===== src/rtl/handshake_ready_skid.sv =====
`default_nettype none
// ============================================================================
//  Module      : handshake_ready_skid
//  Description : Ready-path register slice for a valid/ready stream, built
//                as a 2-entry skid buffer. up_ready is always a flop output,
//                so the combinational down_ready -> up_ready path is cut.
//                Lossless, order-preserving, full rate without bubbles.
//
//  Configuration macro : HS_SKID_FWD_REG_EN
//      undefined : forward path is combinational (0-cycle latency), a single
//                  skid register absorbs the word in flight when the
//                  consumer stalls; occupancy 0..1.
//      defined   : forward path is registered as well (1-cycle latency),
//                  output register plus skid register under a 3-state FSM;
//                  occupancy 0..2.
//
//  Ports
//      clk         in   1           single clock, posedge
//      rst         in   1           synchronous reset, active-high
//      up_valid    in   1           upstream word valid
//      up_data     in   WORD_WIDTH  upstream payload
//      up_ready    out  1           registered ready to upstream
//      down_valid  out  1           downstream word valid
//      down_data   out  WORD_WIDTH  downstream payload
//      down_ready  in   1           downstream ready
//      occupancy   out  2           words held internally (debug)
//
//  Revision    : 1.0 - initial release
// ============================================================================
module handshake_ready_skid #(
    parameter int WORD_WIDTH = 8
) (
    input  logic                  clk,
    input  logic                  rst,
    input  logic                  up_valid,
    input  logic [WORD_WIDTH-1:0] up_data,
    output logic                  up_ready,
    output logic                  down_valid,
    output logic [WORD_WIDTH-1:0] down_data,
    input  logic                  down_ready,
    output logic [1:0]            occupancy
);

`ifdef HS_SKID_FWD_REG_EN

    typedef enum logic [1:0] {
        ST_EMPTY = 2'd0,
        ST_BUSY  = 2'd1,
        ST_FULL  = 2'd2
    } state_t;

    state_t                r_state;
    state_t                w_state_next;
    logic                  r_up_ready;
    logic                  r_out_valid;
    logic [WORD_WIDTH-1:0] r_out_data;
    logic [WORD_WIDTH-1:0] r_skid_data;

    logic                  w_in;
    logic                  w_out;
    logic                  w_load_out_up;
    logic                  w_load_out_skid;
    logic                  w_load_skid;

    assign w_in  = up_valid & r_up_ready;
    assign w_out = r_out_valid & down_ready;

    always_comb begin
        w_state_next    = r_state;
        w_load_out_up   = 1'b0;
        w_load_out_skid = 1'b0;
        w_load_skid     = 1'b0;
        case (r_state)
            ST_EMPTY: begin
                if (w_in) begin
                    w_load_out_up = 1'b1;
                    w_state_next  = ST_BUSY;
                end
            end
            ST_BUSY: begin
                if (w_in && !w_out) begin
                    w_load_skid  = 1'b1;
                    w_state_next = ST_FULL;
                end else if (w_in && w_out) begin
                    w_load_out_up = 1'b1;
                end else if (!w_in && w_out) begin
                    w_state_next = ST_EMPTY;
                end
            end
            ST_FULL: begin
                // up_ready is low here, so only the skid word can move forward
                if (down_ready) begin
                    w_load_out_skid = 1'b1;
                    w_state_next    = ST_BUSY;
                end
            end
            default: w_state_next = ST_EMPTY;
        endcase
    end

    always_ff @(posedge clk) begin
        if (rst) begin
            r_state     <= ST_EMPTY;
            r_up_ready  <= 1'b0;
            r_out_valid <= 1'b0;
        end else begin
            r_state     <= w_state_next;
            // Flags are registered from the next state so they track r_state
            r_up_ready  <= (w_state_next != ST_FULL);
            r_out_valid <= (w_state_next != ST_EMPTY);
        end
    end

    always_ff @(posedge clk) begin
        if (rst) begin
            r_out_data  <= '0;
            r_skid_data <= '0;
        end else begin
            if (w_load_out_up) begin
                r_out_data <= up_data;
            end else if (w_load_out_skid) begin
                r_out_data <= r_skid_data;
            end
            if (w_load_skid) begin
                r_skid_data <= up_data;
            end
        end
    end

    assign up_ready   = r_up_ready;
    assign down_valid = r_out_valid;
    assign down_data  = r_out_data;
    assign occupancy  = r_state;

`else

    logic                  r_skid_valid;
    logic [WORD_WIDTH-1:0] r_skid_data;
    logic                  r_up_ready;

    logic                  w_capture;
    logic                  w_drain;
    logic                  w_skid_valid_next;

    // Capture the accepted word only when the consumer cannot take it now;
    // capture and drain are mutually exclusive since up_ready is low while
    // the skid is full.
    assign w_capture         = up_valid & r_up_ready & ~down_ready;
    assign w_drain           = r_skid_valid & down_ready;
    assign w_skid_valid_next = w_capture | (r_skid_valid & ~w_drain);

    always_ff @(posedge clk) begin
        if (rst) begin
            r_skid_valid <= 1'b0;
            r_skid_data  <= '0;
            r_up_ready   <= 1'b0;
        end else begin
            r_skid_valid <= w_skid_valid_next;
            r_up_ready   <= ~w_skid_valid_next;
            if (w_capture) begin
                r_skid_data <= up_data;
            end
        end
    end

    assign up_ready   = r_up_ready;
    assign down_valid = r_skid_valid | up_valid;
    assign down_data  = r_skid_valid ? r_skid_data : up_data;
    assign occupancy  = {1'b0, r_skid_valid};

`endif

endmodule
`default_nettype wire


===== config.mk =====
export PLATFORM = ihp-sg13g2
export DESIGN_NAME = handshake_ready_skid
export DESIGN_NICKNAME = d
export VERILOG_FILES = /design/src/rtl/handshake_ready_skid.sv
export SDC_FILE = /design/constraint.sdc
export NUM_CORES = 1
export LEC_CHECK = 0
export ABC_CLOCK_PERIOD_IN_PS = 1600
export BUFFER_PORTS_ARGS = -buffer_cell sg13g2_buf_2
export CAP_MARGIN = 20
export CORE_AREA = 20 20 83 86
export DETAILED_ROUTE_END_ITERATION = 7
export DIE_AREA = 0 0 103 106
export GPL_TIMING_DRIVEN = 0
export HOLD_SLACK_MARGIN = 0.02
export PLACE_DENSITY_LB_ADDON = 0.3
export SYNTH_ARGS = -nofsm -noshare
export SYNTH_HDL_FRONTEND = slang
export SYNTH_SLANG_ARGS = --single-unit

===== constraint.sdc =====
create_clock -name clk -period 1.6 [get_ports clk]
set_input_delay 0.16 -clock clk [delete_from_list [all_inputs] [get_ports clk]]
set_output_delay 0.16 -clock clk [all_outputs]
set_load 0.005 [all_outputs]

===== ihp-sg13g2_excerpts/config.mk =====
# From ihp-sg13g2/config.mk (excerpt)
# The design's config.mk overrides what is set with ?=.
export DONT_USE_CELLS += \
sg13g2_lgcp_1 \
sg13g2_sighold \
sg13g2_slgcp_1 \
sg13g2_dfrbp_2
export IO_PLACER_V ?= Metal2
export IO_PLACER_H ?= Metal3
export MIN_ROUTING_LAYER    ?= Metal2
export MAX_ROUTING_LAYER    ?= Metal5

===== ihp-sg13g2_excerpts/tech.lef =====
# From ihp-sg13g2/lef/sg13g2_tech.lef (excerpt)
LAYER Metal1
  TYPE ROUTING ;
  DIRECTION HORIZONTAL ;
  PITCH 0.42 ;
  WIDTH 0.16 ;
END Metal1
LAYER Metal2
  TYPE ROUTING ;
  DIRECTION VERTICAL ;
  PITCH 0.48 ;
  WIDTH 0.20 ;
END Metal2
LAYER Metal3
  TYPE ROUTING ;
  DIRECTION HORIZONTAL ;
  PITCH 0.42 ;
  WIDTH 0.20 ;
END Metal3
LAYER Metal4
  TYPE ROUTING ;
  DIRECTION VERTICAL ;
  PITCH 0.48 ;
  WIDTH 0.20 ;
END Metal4
LAYER Metal5
  TYPE ROUTING ;
  DIRECTION HORIZONTAL ;
  PITCH 0.42 ;
  WIDTH 0.20 ;
END Metal5
# From ihp-sg13g2/lef/sg13g2_stdcell.lef (excerpt)
SITE CoreSite
  CLASS CORE ;
  SIZE 0.48 BY 3.78 ;
END CoreSite

===== ihp-sg13g2_excerpts/setRC.tcl =====
# From ihp-sg13g2/setRC.tcl (excerpt)
# Resistance in kohm and capacitance in pF, per um of wire. Final timing uses extracted values instead.
set_layer_rc -layer Metal2 -resistance 2.53519E-03 -capacitance 1.69121E-04
set_layer_rc -layer Metal3 -resistance 1.54329E-03 -capacitance 1.82832E-04
set_layer_rc -layer Metal4 -resistance 6.31424E-04 -capacitance 1.66454E-04
set_layer_rc -layer Metal5 -resistance 6.84051E-04 -capacitance 8.57431E-05
set_wire_rc -signal -resistance 2.07259E-03 -capacitance 1.73072E-04
set_wire_rc -clock -resistance 2.48603E-03 -capacitance 1.44812E-04

===== ihp-sg13g2_excerpts/cells.lib =====
/* Excerpt of the cell library that the flow read, with its values unchanged. Cells: for some kinds
   of gate, the type with the most instances after synthesis (run 1). It also covers part of the
   worst setup path after layout (run 1). Some of that path's arcs have their delay table, with only
   the index points near the path's slews and loads. Where several tables fit an arc's edges, the
   slowest sets its delay; tables that set no delay on this path are left out. Everything else is
   left out. */
/* ihp-sg13g2/lib/sg13g2_stdcell_typ_1p20V_25C.lib */
library (sg13g2_stdcell_typ_1p20V_25C) {
  delay_model : table_lookup;
  capacitive_load_unit (1,pf);
  leakage_power_unit : "1pW";
  time_unit : "1ns";
  voltage_unit : "1V";
  nom_temperature : 25;
  nom_voltage : 1.2;
  operating_conditions (sg13g2_stdcell_typ_1p20V_25C) {
    process : 1;
    temperature : 25;
    voltage : 1.2;
  }
  lu_table_template (TIMING_DELAY_7x7ds1) {
    variable_1 : input_net_transition;
    variable_2 : total_output_net_capacitance;
  }
  cell (sg13g2_a21oi_1) {
    area : 9.072;
    cell_leakage_power : 114.477;
    pin (Y) {
      direction : "output";
      function : "!((A1*A2)+B1)";
    }
    pin (A1) {
      direction : "input";
      capacitance : 0.00301392;
    }
    pin (A2) {
      direction : "input";
      capacitance : 0.00304949;
    }
    pin (B1) {
      direction : "input";
      capacitance : 0.00287829;
    }
  }
  cell (sg13g2_buf_1) {
    area : 7.2576;
    pin (X) {
      direction : "output";
      function : "A";
      timing () {
        related_pin : "A";
        timing_sense : positive_unate;
        timing_type : combinational;
        cell_rise (TIMING_DELAY_7x7ds1) {
          index_1 ("0.0186, 0.0966");
          index_2 ("0.039, 0.0648");
          values ( \
            "0.158891, 0.230819", \
            "0.192875, 0.26469" \
          );
        }
      }
    }
    pin (A) {
      direction : "input";
      capacitance : 0.00226339;
    }
  }
  cell (sg13g2_buf_2) {
    area : 9.072;
    pin (X) {
      direction : "output";
      function : "A";
      timing () {
        related_pin : "A";
        timing_sense : positive_unate;
        timing_type : combinational;
        cell_rise (TIMING_DELAY_7x7ds1) {
          index_1 ("0.0186, 0.0966");
          index_2 ("0.001, 0.0468, 0.078");
          values ( \
            "0.0560683, 0.126202, 0.169967", \
            "0.0935084, 0.164723, 0.20844" \
          );
        }
        cell_fall (TIMING_DELAY_7x7ds1) {
          index_1 ("0.0186, 0.0966, 0.174");
          index_2 ("0.001, 0.0468, 0.078");
          values ( \
            "0.0610477, 0.122568, 0.157706", \
            "0.0973287, 0.160149, 0.195372", \
            "0.121182, 0.185907, 0.221283" \
          );
        }
      }
    }
    pin (A) {
      direction : "input";
      capacitance : 0.00261926;
    }
  }
  cell (sg13g2_buf_4) {
    area : 14.5152;
    cell_leakage_power : 337.354;
    pin (X) {
      direction : "output";
      function : "A";
    }
    pin (A) {
      direction : "input";
      capacitance : 0.00370215;
    }
  }
  cell (sg13g2_dfrbpq_1) {
    area : 48.9888;
    cell_leakage_power : 510.516;
    pin (Q) {
      direction : "output";
      function : "IQ";
      timing () {
        related_pin : "CLK";
        timing_sense : non_unate;
        timing_type : rising_edge;
        cell_rise (TIMING_DELAY_7x7ds1) {
          index_1 ("0.0186, 0.0966");
          index_2 ("0.001, 0.0234");
          values ( \
            "0.156312, 0.221556", \
            "0.193883, 0.259702" \
          );
        }
      }
    }
    pin (CLK) {
      direction : "input";
      capacitance : 0.00276968;
    }
    pin (D) {
      direction : "input";
      capacitance : 0.00141962;
    }
    pin (RESET_B) {
      direction : "input";
      capacitance : 0.00508666;
    }
    ff (IQ,IQN) {
      clear : "RESET_B'";
      clocked_on : "CLK";
      next_state : "D";
    }
  }
  cell (sg13g2_mux2_1) {
    area : 18.144;
    cell_leakage_power : 246.339;
    pin (X) {
      direction : "output";
      function : "(!S*A0)+(S*A1)";
      timing () {
        related_pin : "S";
        timing_sense : negative_unate;
        timing_type : combinational;
        when : "(A0 * !A1)";
        cell_fall (TIMING_DELAY_7x7ds1) {
          index_1 ("0.0966, 0.174, 0.3294, 0.6408");
          index_2 ("0.001, 0.0234, 0.039");
          values ( \
            "0.171992, 0.237997, 0.274246", \
            "0.193266, 0.259153, 0.295551", \
            "0.223782, 0.289763, 0.326061", \
            "0.268417, 0.334422, 0.370815" \
          );
        }
      }
    }
    pin (A0) {
      direction : "input";
      capacitance : 0.00278055;
    }
    pin (A1) {
      direction : "input";
      capacitance : 0.00288461;
    }
    pin (S) {
      direction : "input";
      capacitance : 0.00505031;
    }
  }
  cell (sg13g2_nor2b_1) {
    area : 9.072;
    cell_leakage_power : 130.258;
    pin (Y) {
      direction : "output";
      function : "!(A+!B_N)";
    }
    pin (A) {
      direction : "input";
      capacitance : 0.00292348;
    }
    pin (B_N) {
      direction : "input";
      capacitance : 0.00226593;
    }
  }
}

# Word-level counts from Yosys, hierarchy flattened
# Index checks and enable logic that the tools add are counted.
# op_classes
mux,1
n_bitwise,9
# op_table
op,n
2-to-1 mux 8 bit,1
bitwise AND 1 bit,4
inverter 1 bit,3
bitwise OR 1 bit,2
# word_totals
register_bits,10
in_bits,12
output_inout_bits,12
word_cells,13

# Longest topological paths before layout
# Gate-level depths: netlist (run 1).
# depth
depth_word,5
ltp_mapped,4
mapped_depth_nobuf,2

# Worst setup path before layout (run 1)
# OpenSTA, ideal clock, no wires.
# synth_timing
path_kind,reg2out
from,reg r_skid_valid
to,out down_data[0]
n_path_buf,1
path_stages_with_launch,3
arrival_ns,0.489
slack_ns,0.951
path_cell_list,dfrbpq_1 buf_2 mux2_1
# synth_between
elab_chain_cells,1
# synth_lines
item,line,source
start: declaration,137,logic r_skid_valid;
start signal: assignment,158,r_skid_valid <= w_skid_valid_next;
2-to-1 mux 8 bit,168,assign down_data = r_skid_valid ? r_skid_data : up_data;
end: declaration,39,"output logic [WORD_WIDTH-1:0] down_data,"
# Every way passes these cells.

# Worst setup path in the final report (run 1)
# layout_timing
from,reg r_skid_valid
to,out down_data[2]
# The elaborated chain is that of the path after synthesis.

# Use of the excerpt's cells after synthesis (run 1)
# synth_cell_usage
cell_type,n,area_um2
mux2_1,16,290.3
nor2b_1,16,145.2
dfrbpq_1,10,489.9
buf_4,3,43.5
a21oi_1,2,18.1
buf_1,2,14.5
buf_2,1,9.1
types not in the excerpt (7),7,63.5
total,57,1074.1

# Cell delays on the worst setup path of the routed design (run 1)
# With extracted wires. A load is pins plus wire; the timer also models wire resistance, so a delay can differ from the table's value at that load.
# layout_launch
path_kind,reg2out
launch_clock_arrival_ns,0.1571
# layout_path_arcs
cell_type,pins,edge_in_out,input_wire_delay_ns,input_transition_ns,fanout,output_load_pF,cell_delay_ns,out_arrival_ns
dfrbpq_1,CLK -> Q,rise -> rise,0.0000,0.0582,3,0.0118,0.2070,0.3641
buf_2,A -> X,rise -> rise,0.0001,0.0570,3,0.0144,0.0950,0.4592
buf_1,A -> X,rise -> rise,0.0001,0.0408,8,0.0591,0.2236,0.6829
mux2_1,S -> X,rise -> fall,0.0017,0.2450,1,0.0038,0.2155,0.9001
buf_2,A -> X,fall -> fall,0.0000,0.0371,1,0.0093,0.0808,0.9809
# layout_path_end
arrival_ns,0.9810
required_time_ns,1.4400
slack_ns,0.4590

==> results of run 1 <==
[power groups by stage]
stage	clock, mW	combinational, mW	sequential (mW)
after global placement	0	0.0670	0.355
final	0.0882	0.0684	0.350
after global routing	0.106	0.0761	0.349
after floorplan	0	0.0400	0.354
after detailed placement	0	0.0690	0.355
after CTS	0.0924	0.0695	0.349
[routing by layer]
| layer | track usage [%] | share of wire [%] |
|---|---|---|
| Metal2 | 7.26 | 53 |
| Metal3 | 5.30 | 47 |
| Metal4 | 0 | 0 |
| Metal5 | 0 | 0 |
[kinds of logic (layout without fill, tap and decap cells)]
| group | count (synthesis) | count (layout) | synth area share [%] |
|---|---|---|---|
| and+or+nand+nor | 19 | 19 | 16.4 |
| muxes | 16 | 16 | 27.0 |
| DFF | 10 | 10 | 45.6 |
| buffers and inverters | 7 | 34 | 6.76 |
| AOI/OAI and AO/OA | 3 | 3 | 2.87 |
| other | 2 | 11 | 1.35 |
[flip-flops by register name (all words and copies together), names as in the netlist]
name,cells
r_skid_data,8
r_skid_valid,1
up_ready,1
[cells in the final DEF (no fill, tap or decap)]
cell       n
inv_1      1
buf_1      5
dfrbpq_1  10
nor3_1     1
buf_2     25
or2_1      1
nor2b_1   16
a21o_1     1
mux2_1    16
buf_4      3
nand3b_1   1
tiehi     10
tielo      1
a21oi_1    2
[cell type report]
cell class,count,area (sq um),share of cell area (%)
Tie cell,11,79.8,5.79
Sequential cell,10,490,35.5
Timing Repair Buffer,24,212,15.4
Inverter,1,5.44,0.395
Buffer,6,67.1,4.87
Clock buffer,3,27.2,1.97
Multi-Input combinational cell,38,497,36.1
[worst min path at each step]
| stage | startpoint | to | slack [ns] | depth (start not counted) |
|---|---|---|---|---|
| 6_report | down_ready | r_skid_valid$_SDFF_PP0_ | 0.13 | 2 |
| 3_3_place_gp | down_ready | r_skid_valid$_SDFF_PP0_ | 0.30 | 2 |
| 2_1_floorplan | down_ready | r_skid_valid$_SDFF_PP0_ | 0.22 | 1 |
| 4_1_cts | down_ready | r_skid_valid$_SDFF_PP0_ | 0.12 | 2 |
| 5_1_grt | down_ready | r_skid_valid$_SDFF_PP0_ | 0.11 | 2 |
| 3_5_place_dp | down_ready | r_skid_valid$_SDFF_PP0_ | 0.30 | 2 |
[per-stage QoR]
step                      setup WS, ns  std cells
after floorplan                  0.951         66
after global placement           0.805         87
after detailed placement         0.548         90
after CTS                        0.425         93
after global routing             0.344         93
final                            0.459         93
==> summary.md, run 1 <==
| Metric | Value |
|---|---|
| Status | finished clean |
| Synthesized cell area | roughly 1100 sq um |
| Max stage delay cell, worst path | buf_1 |
| Initial antenna violation count | 0 |
| Wire length on Metal2 | 1.14 mm |
| TNS Setup | 0 ns |
| Worst R2R Setup Slack | just under 0.9 ns |
| Routability cong. | 0.512 |
| Ys flop type | dfrbpq_1 |
| Overall die width | 103 um |
| Setup crit end kind | output port |
| Unique masters post-synth | 14 |
| Htree depth | 1 |
| Internal | 426 uW |
| Layout cell share with drive strength beyond 1 | 30.1% |
| Pins Over Slew Limit | 0 |
| VDD IR-drop max | approximately 1.5 mV |
| Worst Setup SP | r_skid_valid$_SDFF_PP0_ |
| Filler Cell Count | 260 |
| Metal3 wire length | around 1 mm |
| Post-CTS Hold Fix Bufs | 0 |
| ANT nets after route | 0 |
| Fin crit share | 71.3% |
| Final wirelength | between 2 and 2.5 mm |
| Worst R2R Path Depth | 3 |
| Synth top area cells | dfrbpq_1 (46%), mux2_1 (27%), nor2b_1 (14%) |
| Max FO, Critical Path | 8 |
| Arr. time, crit path | 0.98 ns |
| Slew @ Worst Pin | 0.245 ns |
| Fmax | just under 900 MHz |
| Area growth from synthesis to layout | 28.4% |
| Clk root buf | buf_2 |
| Die ar. | 10,900 sq um |
| Final hold violation count | 0 |
| 1st-pass router iterations | 2 |
| Seq/Total Area, Yosys | 45.6% |
| WHS | approximately 0.13 ns |
| Ports | 24 |
| Setup bufs post-CTS | 0 |
| FP Rows | 16 |
| DP HPWL | 1.67 mm |
| Initial Util | between 20% and 30% |
| Crit Path Category | register to output port |
| Nets | 107 |
| FF+latch count, synth | 10 |
| Gr usage total | under 10% |
| DRC viols | 0 |
| Setup violators final | 0 |
| Metal4 wire len | 0 um |
| Via count | 445 |
| Total design power | 506 uW |
| Relative slew slack | about nine tenths |
| Crit path largest cell delay | roughly 0.22 ns |
| Sw Share | 15.9% |
| Net switching power | 80.5 uW |
| Initial drt markers | 24 |
| Top cells by count, synth | mux2_1 (16), nor2b_1 (16), dfrbpq_1 (10) |
| Core ar. | roughly 3800 sq um |
| WP buf/inv | 3 |
| Leakage | 154 nW |
| CTS Buf Count | 3 |
| Power per Cell Area | 367 nW/um^2 |
| Final Core Density | 36.5% |
| Via count of the first global-routing pass | 521 |
| # diodes | 0 |
| I/O Buffers | 21 |
| Mean Syn Cell Area | 18.8 sq um |
| Critical Path Most Common Cell | buf_2 |
| Sequential power share | 69.1% |
| Clk sinks | 10 |
| Worst path depth | 4 |
| Die Y | 106 um |
| Share of the synthesized area in the top cell type | 45.6% |
| Worst flop-to-flop path startpoint | up_ready$_SDFF_PP0_ |
| Worst Skew | 0.00126 ns |
| Clock slew at reported path FFs | 0.06 ns |
| Worst r2r dst | r_skid_data[5]$_SDFFE_PP0P_ |
| Maxcap violations | 0 |
| Tapcell count | 0 |
| Global route total overflow | 0 |
| DR vias/cell | between 4 and 5 |
| CTS tree | done |
| Min Tclk post-route | 1.14 ns |
| Clock power frac | 17.4% |
| Worst Path Required | 1.44 ns |
| Max-fanout violation count | 0 |
| Cell chain of the critical path | buf_2, buf_1, mux2_1, buf_2 |
| RSZ-0062 raised after global routing | false |
| Crit path to | down_data[2] |
| Post-CTS Resized | 0 |
| Global-route wire length before repair | 3.42 mm |
| Gate Count Post-Synth | 57 |
| Largest area contributor in the netlist | dfrbpq_1 |
| Clock Latency Late Sink | 0.16 ns |
| Clk buf depth | 2 |
| Post-route cell area | 1380 sq um |
| CP startpoint kind | register |
| Wirelength per Cell | roughly 23 um |
| Hold crit path type | input port to register |
| Placement-stage cell area | 1350 sq um |
| Logic pwr share | 13.5% |
| Warnings, synthesis | 1 |
| Largest net degree at the start of global routing | 9 |
| Critical path's top delay family | buffers and inverters |
No activity file was read; power rests on OpenSTA's default activity.
==> run 2, diff against run 1 <==
--- a/config.mk
+++ b/config.mk
@@ -5,7 +5,7 @@
 export SDC_FILE = /design/constraint.sdc
 export NUM_CORES = 1
 export LEC_CHECK = 0
-export ABC_CLOCK_PERIOD_IN_PS = 1600
+export ABC_CLOCK_PERIOD_IN_PS = 1150
 export BUFFER_PORTS_ARGS = -buffer_cell sg13g2_buf_2
 export CAP_MARGIN = 20
 export CORE_AREA = 20 20 83 86
==> constraint.sdc (replaced) <==
create_clock -name clk -period 1.15 [get_ports clk]
set_input_delay 0.115 -clock clk [delete_from_list [all_inputs] [get_ports clk]]
set_output_delay 0.115 -clock clk [all_outputs]
set_load 0.005 [all_outputs]
==> run 2 against run 1 <==
Non-clock buffer count stayed put. Critical path depth stayed put. Sequential share of layout area hardly changed. Power is 39% higher. Sequential power is 39% higher. Clock-buffer cell count stayed put. Clock power is 39% higher. Core utilization hardly changed. Flip-flop and latch count stayed put. Via count is 0.22% lower. Largest cell class unchanged. Largest power group unchanged. Highest routed layer unchanged.
==> summary.md, run 2 (synthesis results as in run 1) <==
| Metric | Value |
|---|---|
| Tapcell count | 0 (unchanged) |
| Layout cell share with drive strength beyond 1 | 31.2% (+1.1 points) |
| Crit path largest cell delay | 0.21 ns (about the same) |
| Fmax | 998 MHz |
| # diodes | 0 (unchanged) |
| CTS Buf Count | 3 (unchanged) |
| Grt Metal3 use | 5.30% (unchanged) |
| WP buf/inv | 3 (unchanged) |
| ANT nets after route | 0 (unchanged) |
| DRC viols | 0 (unchanged) |
| Max reg flops | 8 (unchanged) |
| Global route total overflow | 0 (unchanged) |
| Clk sinks | 10 (unchanged) |
| Initial drt markers | 25 (+4.2%) |
| Overall die width | 103 um (unchanged) |
| Relative slew slack | 92.7% (+2.4 points) |
| Power per Cell Area | 510 nW/um^2 (+39%) |
| Wire length on Metal2 | 1.14 mm (+0.18%) |
| Setup violators final | 0 (unchanged) |
| DP HPWL | 1.67 mm (unchanged) |
| Max-fanout violation count | 0 (unchanged) |
| Routability cong. | 0.512 (unchanged) |
| Clk root buf | buf_2 |
| Arr. time, crit path | 0.89 ns (-0.09 ns) |
| Initial antenna violation count | 0 (unchanged) |
| Placed Instances | 90 (unchanged) |
| 1st-pass router iterations | 2 (unchanged) |
| Crit Path Category | register to output port |
| Critical path's top delay family | buffers and inverters |
| VDD IR-drop max | 2.08 mV (+39%) |
| Gr usage total | 3.07% (unchanged) |
| GR Util Metal4 | 0% (unchanged) |
| Post-route insts no fill | 93 (unchanged) |
| TNS Setup | 0 ns (unchanged) |
| Wirelength per Cell | 23.2 um (about the same) |
| Max stage delay cell, worst path | dfrbpq_1 |
| Leakage | 154 nW (-0.20%) |
| Metal2 GRT Util | 7.26% (unchanged) |
| Largest Register | r_skid_data |
| I/O Buffers | 21 (unchanged) |
| Maxcap violations | 0 (unchanged) |
| Ports | 24 (unchanged) |
| Most frequent cells in the layout | buf_2 (26), mux2_1 (16), nor2b_1 (16), dfrbpq_1 (10), tiehi (10) |
| Initial Util | 28.5% (unchanged) |
| Clock Latency Late Sink | 0.16 ns (about the same) |
| Min Tclk post-route | 1.00 ns |
| RSZ-0062 raised after global routing | false |
| Setup crit end kind | output port |
| Slew @ Worst Pin | 0.184 ns (-0.0608 ns) |
| Total design power | 704 uW (+39%) |
| Status | finished clean |
| Most common cell after layout, fill and taps aside | buf_2 |
| Pins Over Slew Limit | 0 (unchanged) |
| Largest net degree at the start of global routing | 9 (unchanged) |
| Max FO, Critical Path | 8 (unchanged) |
| Worst Skew | 0.00126 ns (-0.00000760 ns) |
| Area growth from synthesis to layout | 28.5% |
| Via count | 444 (-0.22%) |
| Final wirelength | 2.16 mm (about the same) |
| CP startpoint kind | register |
| CTS tree | done |
| Hold crit path type | input port to register |
| Global-route wire length before repair | 3.42 mm (unchanged) |
| Core ar. | 3770 sq um (unchanged) |
| Via count of the first global-routing pass | 521 (unchanged) |
| Clock slew at reported path FFs | 0.06 ns (about the same) |
| WHS | 0.0877 ns (-0.0450 ns) |
| Metal4 wire len | 0 um (unchanged) |
| Metal3 wire length | 1.01 mm (about the same) |
| DR vias/cell | 4.77 (-0.22%) |
| Top Usage Layer GRT | Metal2 |
| Worst Path Required | 1.03 ns (-0.41 ns) |
| Die ar. | 10,900 sq um (unchanged) |
| Die Y | 106 um (unchanged) |
| Fin crit share | 87.1% |
| Nets | 107 (unchanged) |
| Final hold violation count | 0 (unchanged) |
| Clk buf depth | 2 (unchanged) |
| FP Rows | 16 (unchanged) |
| Htree depth | 1 (unchanged) |
| Setup bufs post-CTS | 0 (unchanged) |
| Cell chain of the critical path | buf_2, buf_2, mux2_1, buf_2 |
| Critical Path Most Common Cell | buf_2 |
run 2: per-stage QoR:
stage / util, % / setup WS, ns / cell area (sq um)
final: 36.6 / 0.148 / 1380
after global routing: 36.6 / 0.0491 / 1380
after floorplan: - / 0.520 / 1140
after detailed placement: 35.8 / 0.143 / 1350
after CTS: 36.5 / 0.0199 / 1380
after global placement: 35.2 / 0.400 / 1330
run 2: final cells by class:
type | count | area, sq um
plain buffers | 6 | 67.1
clock buffers | 3 | 27.2
inverters | 1 | 5.44
tie cells | 11 | 79.8
fillers | 261 | 2390
flip-flops and latches | 10 | 490
repair buffers | 24 | 214
multi-input cells | 38 | 497
run 2: path summary, 6_finish.rpt:
kind	endpoint	startpoint	depth (start not counted)	slack (ns)
setup reg to reg	r_skid_data[5]$_SDFFE_PP0P_	up_ready$_SDFF_PP0_	3	0.44
setup / recovery	down_data[2]	r_skid_valid$_SDFF_PP0_	4	0.15
hold reg to reg	r_skid_valid$_SDFF_PP0_	up_ready$_SDFF_PP0_	2	0.35
hold / removal	r_skid_valid$_SDFF_PP0_	down_ready	2	0.09
run 2: repair_timing:
action,in CTS,in global routing
setup endpoints to repair,0,7
gates resized for setup,0,1
hold buffers,0,0
run 2: layer usage:
metal	share of wire, %	up-vias
Metal1	-	254
Metal2	53	190
Metal3	47	0
Metal4	0	0
Metal5	0	-
run 2: worst reg2reg max path, delay by kind of cell (launching register included):
| kind | cells | stage delay [ns] |
|---|---|---|
| and+or+nand+nor | 1 | 0.10 |
| buffers and inverters | 1 | 0.13 |
| muxes | 1 | 0.14 |
| DFF | 1 | 0.22 |
run 2: report_power, final:
group	switching, mW	internal, mW
sequential	0.00436	0.482
clock	0.0706	0.0519
combinational	0.0370	0.0584
==> run 3, diff against run 2 <==
--- a/config.mk
+++ b/config.mk
@@ -5,7 +5,7 @@
 export SDC_FILE = /design/constraint.sdc
 export NUM_CORES = 1
 export LEC_CHECK = 0
-export ABC_CLOCK_PERIOD_IN_PS = 1150
+export ABC_CLOCK_PERIOD_IN_PS = 830
 export BUFFER_PORTS_ARGS = -buffer_cell sg13g2_buf_2
 export CAP_MARGIN = 20
 export CORE_AREA = 20 20 83 86
==> constraint.sdc (replaced) <==
create_clock -name clk -period 0.83 [get_ports clk]
set_input_delay 0.083 -clock clk [delete_from_list [all_inputs] [get_ports clk]]
set_output_delay 0.083 -clock clk [all_outputs]
set_load 0.02 [all_outputs]
==> run 3 against run 2 <==
Register-to-register slack lost 0.32 ns. Clock power up 40%. Critical path type unchanged. Via count down 0.90%. Largest power group unchanged.
==> summary.md, run 3 (synthesis results as in run 1) <==
| Metric | Value |
|---|---|
| Tapcell count | 0 (unchanged) |
| Worst flop-to-flop path startpoint | up_ready$_SDFF_PP0_ |
| Hold crit path type | input port to register |
| FP Rows | 16 (unchanged) |
| Status | finished clean |
| DRC viols | 0 (unchanged) |
| Power per Cell Area | 713 nW/um^2 (+40%) |
| Min Tclk post-route | between 0.8 and 0.9 ns |
| Setup violators final | 0 (unchanged) |
| Clk sinks | 10 (unchanged) |
| Relative slew slack | 93.7% (+1.1 points) |
| Initial Util | 28.5% (unchanged) |
| Global-route wire length before repair | 3.46 mm (+1.3%) |
| Fmax | 1250 MHz |
| Ports | 24 (unchanged) |
| Worst Path Required | 0.75 ns (-0.28 ns) |
| VDD IR-drop max | 2.92 mV (+40%) |
| Area growth from synthesis to layout | 30.7% |
| Clk buf depth | 2 (unchanged) |
| Post-route insts no fill | 94 (+1.1%) |
| Core ar. | 3770 sq um (unchanged) |
| Die ar. | 10,900 sq um (unchanged) |
| Clk root buf | buf_2 |
| Most common cell after layout, fill and taps aside | buf_2 |
| Largest net degree at the start of global routing | 9 (unchanged) |
| Largest Register | r_skid_data |
| Fin crit share | a little under 100% |
| Setup crit end kind | output port |
| Final hold violation count | 0 (unchanged) |
| Placed Instances | 90 (unchanged) |
| Pre-CTS setup slack | -0.145 ns (-0.288 ns) |
| Max-fanout violation count | 0 (unchanged) |
| Final wirelength | 2.19 mm (+1.6%) |
| Crit path to | down_data[2] |
| ANT nets after route | 0 (unchanged) |
| Overall die width | 103 um (unchanged) |
| Placement-stage cell area | 1350 sq um (unchanged) |
| Worst R2R Setup Slack | 0.12 ns (-0.32 ns) |
| I/O Buffers | 21 (unchanged) |
| Clock slew at reported path FFs | 0.06 ns (about the same) |
| Worst R2R Path Depth | 3 (unchanged) |
| Post-route cell area | 1400 sq um (+1.7%) |
| Pins Over Slew Limit | 0 (unchanged) |
| CTS Buf Count | 3 (unchanged) |
| Via count of the first global-routing pass | 526 (+0.96%) |
| Arr. time, crit path | 0.72 ns (-0.17 ns) |
| Global route total overflow | 0 (unchanged) |
| CP startpoint kind | register |
| Worst Skew | 0.000253 ns (-0.00100 ns) |
| Die Y | 106 um (unchanged) |
| Total design power | 1.00 mW (+42%) |
| Initial drt markers | 30 (+20%) |
| Leakage | 153 nW (-0.80%) |
| Nets | 108 (+0.93%) |
| Slew @ Worst Pin | 0.157 ns (-0.0272 ns) |
| Gr usage total | 3.12% (+0.048 points) |
| Wirelength per Cell | 23.3 um (+0.50%) |
| Final Core Density | 37.2% (+0.62 points) |
| RSZ-0062 raised after global routing | true |
| Max reg flops | 8 (unchanged) |
| Via count | 440 (-0.90%) |
| Worst r2r dst | r_skid_data[5]$_SDFFE_PP0P_ |
| 1st-pass router iterations | 2 (unchanged) |
| Routability cong. | 0.512 (unchanged) |
| Layout cell share with drive strength beyond 1 | 31.9% (+0.73 points) |
| CTS tree | done |
| DR vias/cell | 4.68 (-2.0%) |
| Clock Latency Late Sink | 0.16 ns (about the same) |
| Htree depth | 1 (unchanged) |
| Crit Path Category | register to output port |
| Setup WS post-layout | 0.0269 ns (-0.121 ns) |
| Initial antenna violation count | 0 (unchanged) |
| Most frequent cells in the layout | buf_2 (25), mux2_1 (16), nor2b_1 (16), tiehi (10), dfrbpq_1 (9) |
| Worst Setup SP | r_skid_valid$_SDFF_PP0_ |
| # diodes | 0 (unchanged) |
| Max FO, Critical Path | 8 (unchanged) |
| DP HPWL | 1.67 mm (unchanged) |
| Maxcap violations | 0 (unchanged) |
==> run 3: cell types whose count changed in the layout (fill, tap and decap cells not counted), sizes merged <==
cell,before,now
buf,33,34
==> run 3: area by class of cell <==
cell class / count / area, sq um
fill: 260 / 2370
multi-input combinational: 38 / 497
sequential: 10 / 492
timing repair buffer: 26 / 245
tie: 11 / 79.8
buffer: 5 / 58.1
clock buffer: 3 / 27.2
inverter: 1 / 5.44
==> run 3: layer usage <==
metal,GRT usage [%],wire (um)
Metal2,7.31,1150
Metal3,5.43,1040
Metal4,0,0
Metal5,0,0
==> run 3: what timing repair did <==
item / in CTS / in global routing
resized for setup: 4 / 1
setup buffers: 2 / 0
setup endpoints to repair: 8 / 16
hold buffers: 0 / 0
gates cloned: 0 / 0
==> run 3: worst min-delay path by stage <==
stage / slack [ns] / startpoint / to / cells past startpoint
floorplan: 0.14 / down_ready / r_skid_valid$_SDFF_PP0_ / 1
detailed placement: 0.22 / down_ready / r_skid_valid$_SDFF_PP0_ / 2
global placement: 0.22 / down_ready / r_skid_valid$_SDFF_PP0_ / 2
CTS: 0.05 / down_ready / r_skid_valid$_SDFF_PP0_ / 2
global route: 0.03 / down_ready / r_skid_valid$_SDFF_PP0_ / 2
finish: 0.06 / down_ready / r_skid_valid$_SDFF_PP0_ / 2
==> run 3: report_power, final <==
group	switching [mW]	total, mW	internal, mW
combinational	0.0705	0.155	0.0844
sequential	0.00631	0.674	0.668
clock	0.0995	0.172	0.0720
==> run 3: worst max-delay path, stage by stage, from the launching register on <==
cell and delay (ns):
dfrbpq_2 0.21, buf_8 0.09, mux2_1 0.16, buf_2 0.10
==> run 3: metrics by stage <==
stage	setup TNS (ns)	hold WS, ns
floorplan	0	0.142
global placement	0	0.223
detailed placement	-1.75	0.220
CTS	0	0.0470
global route	-0.246	0.0291
finish	0	0.0552
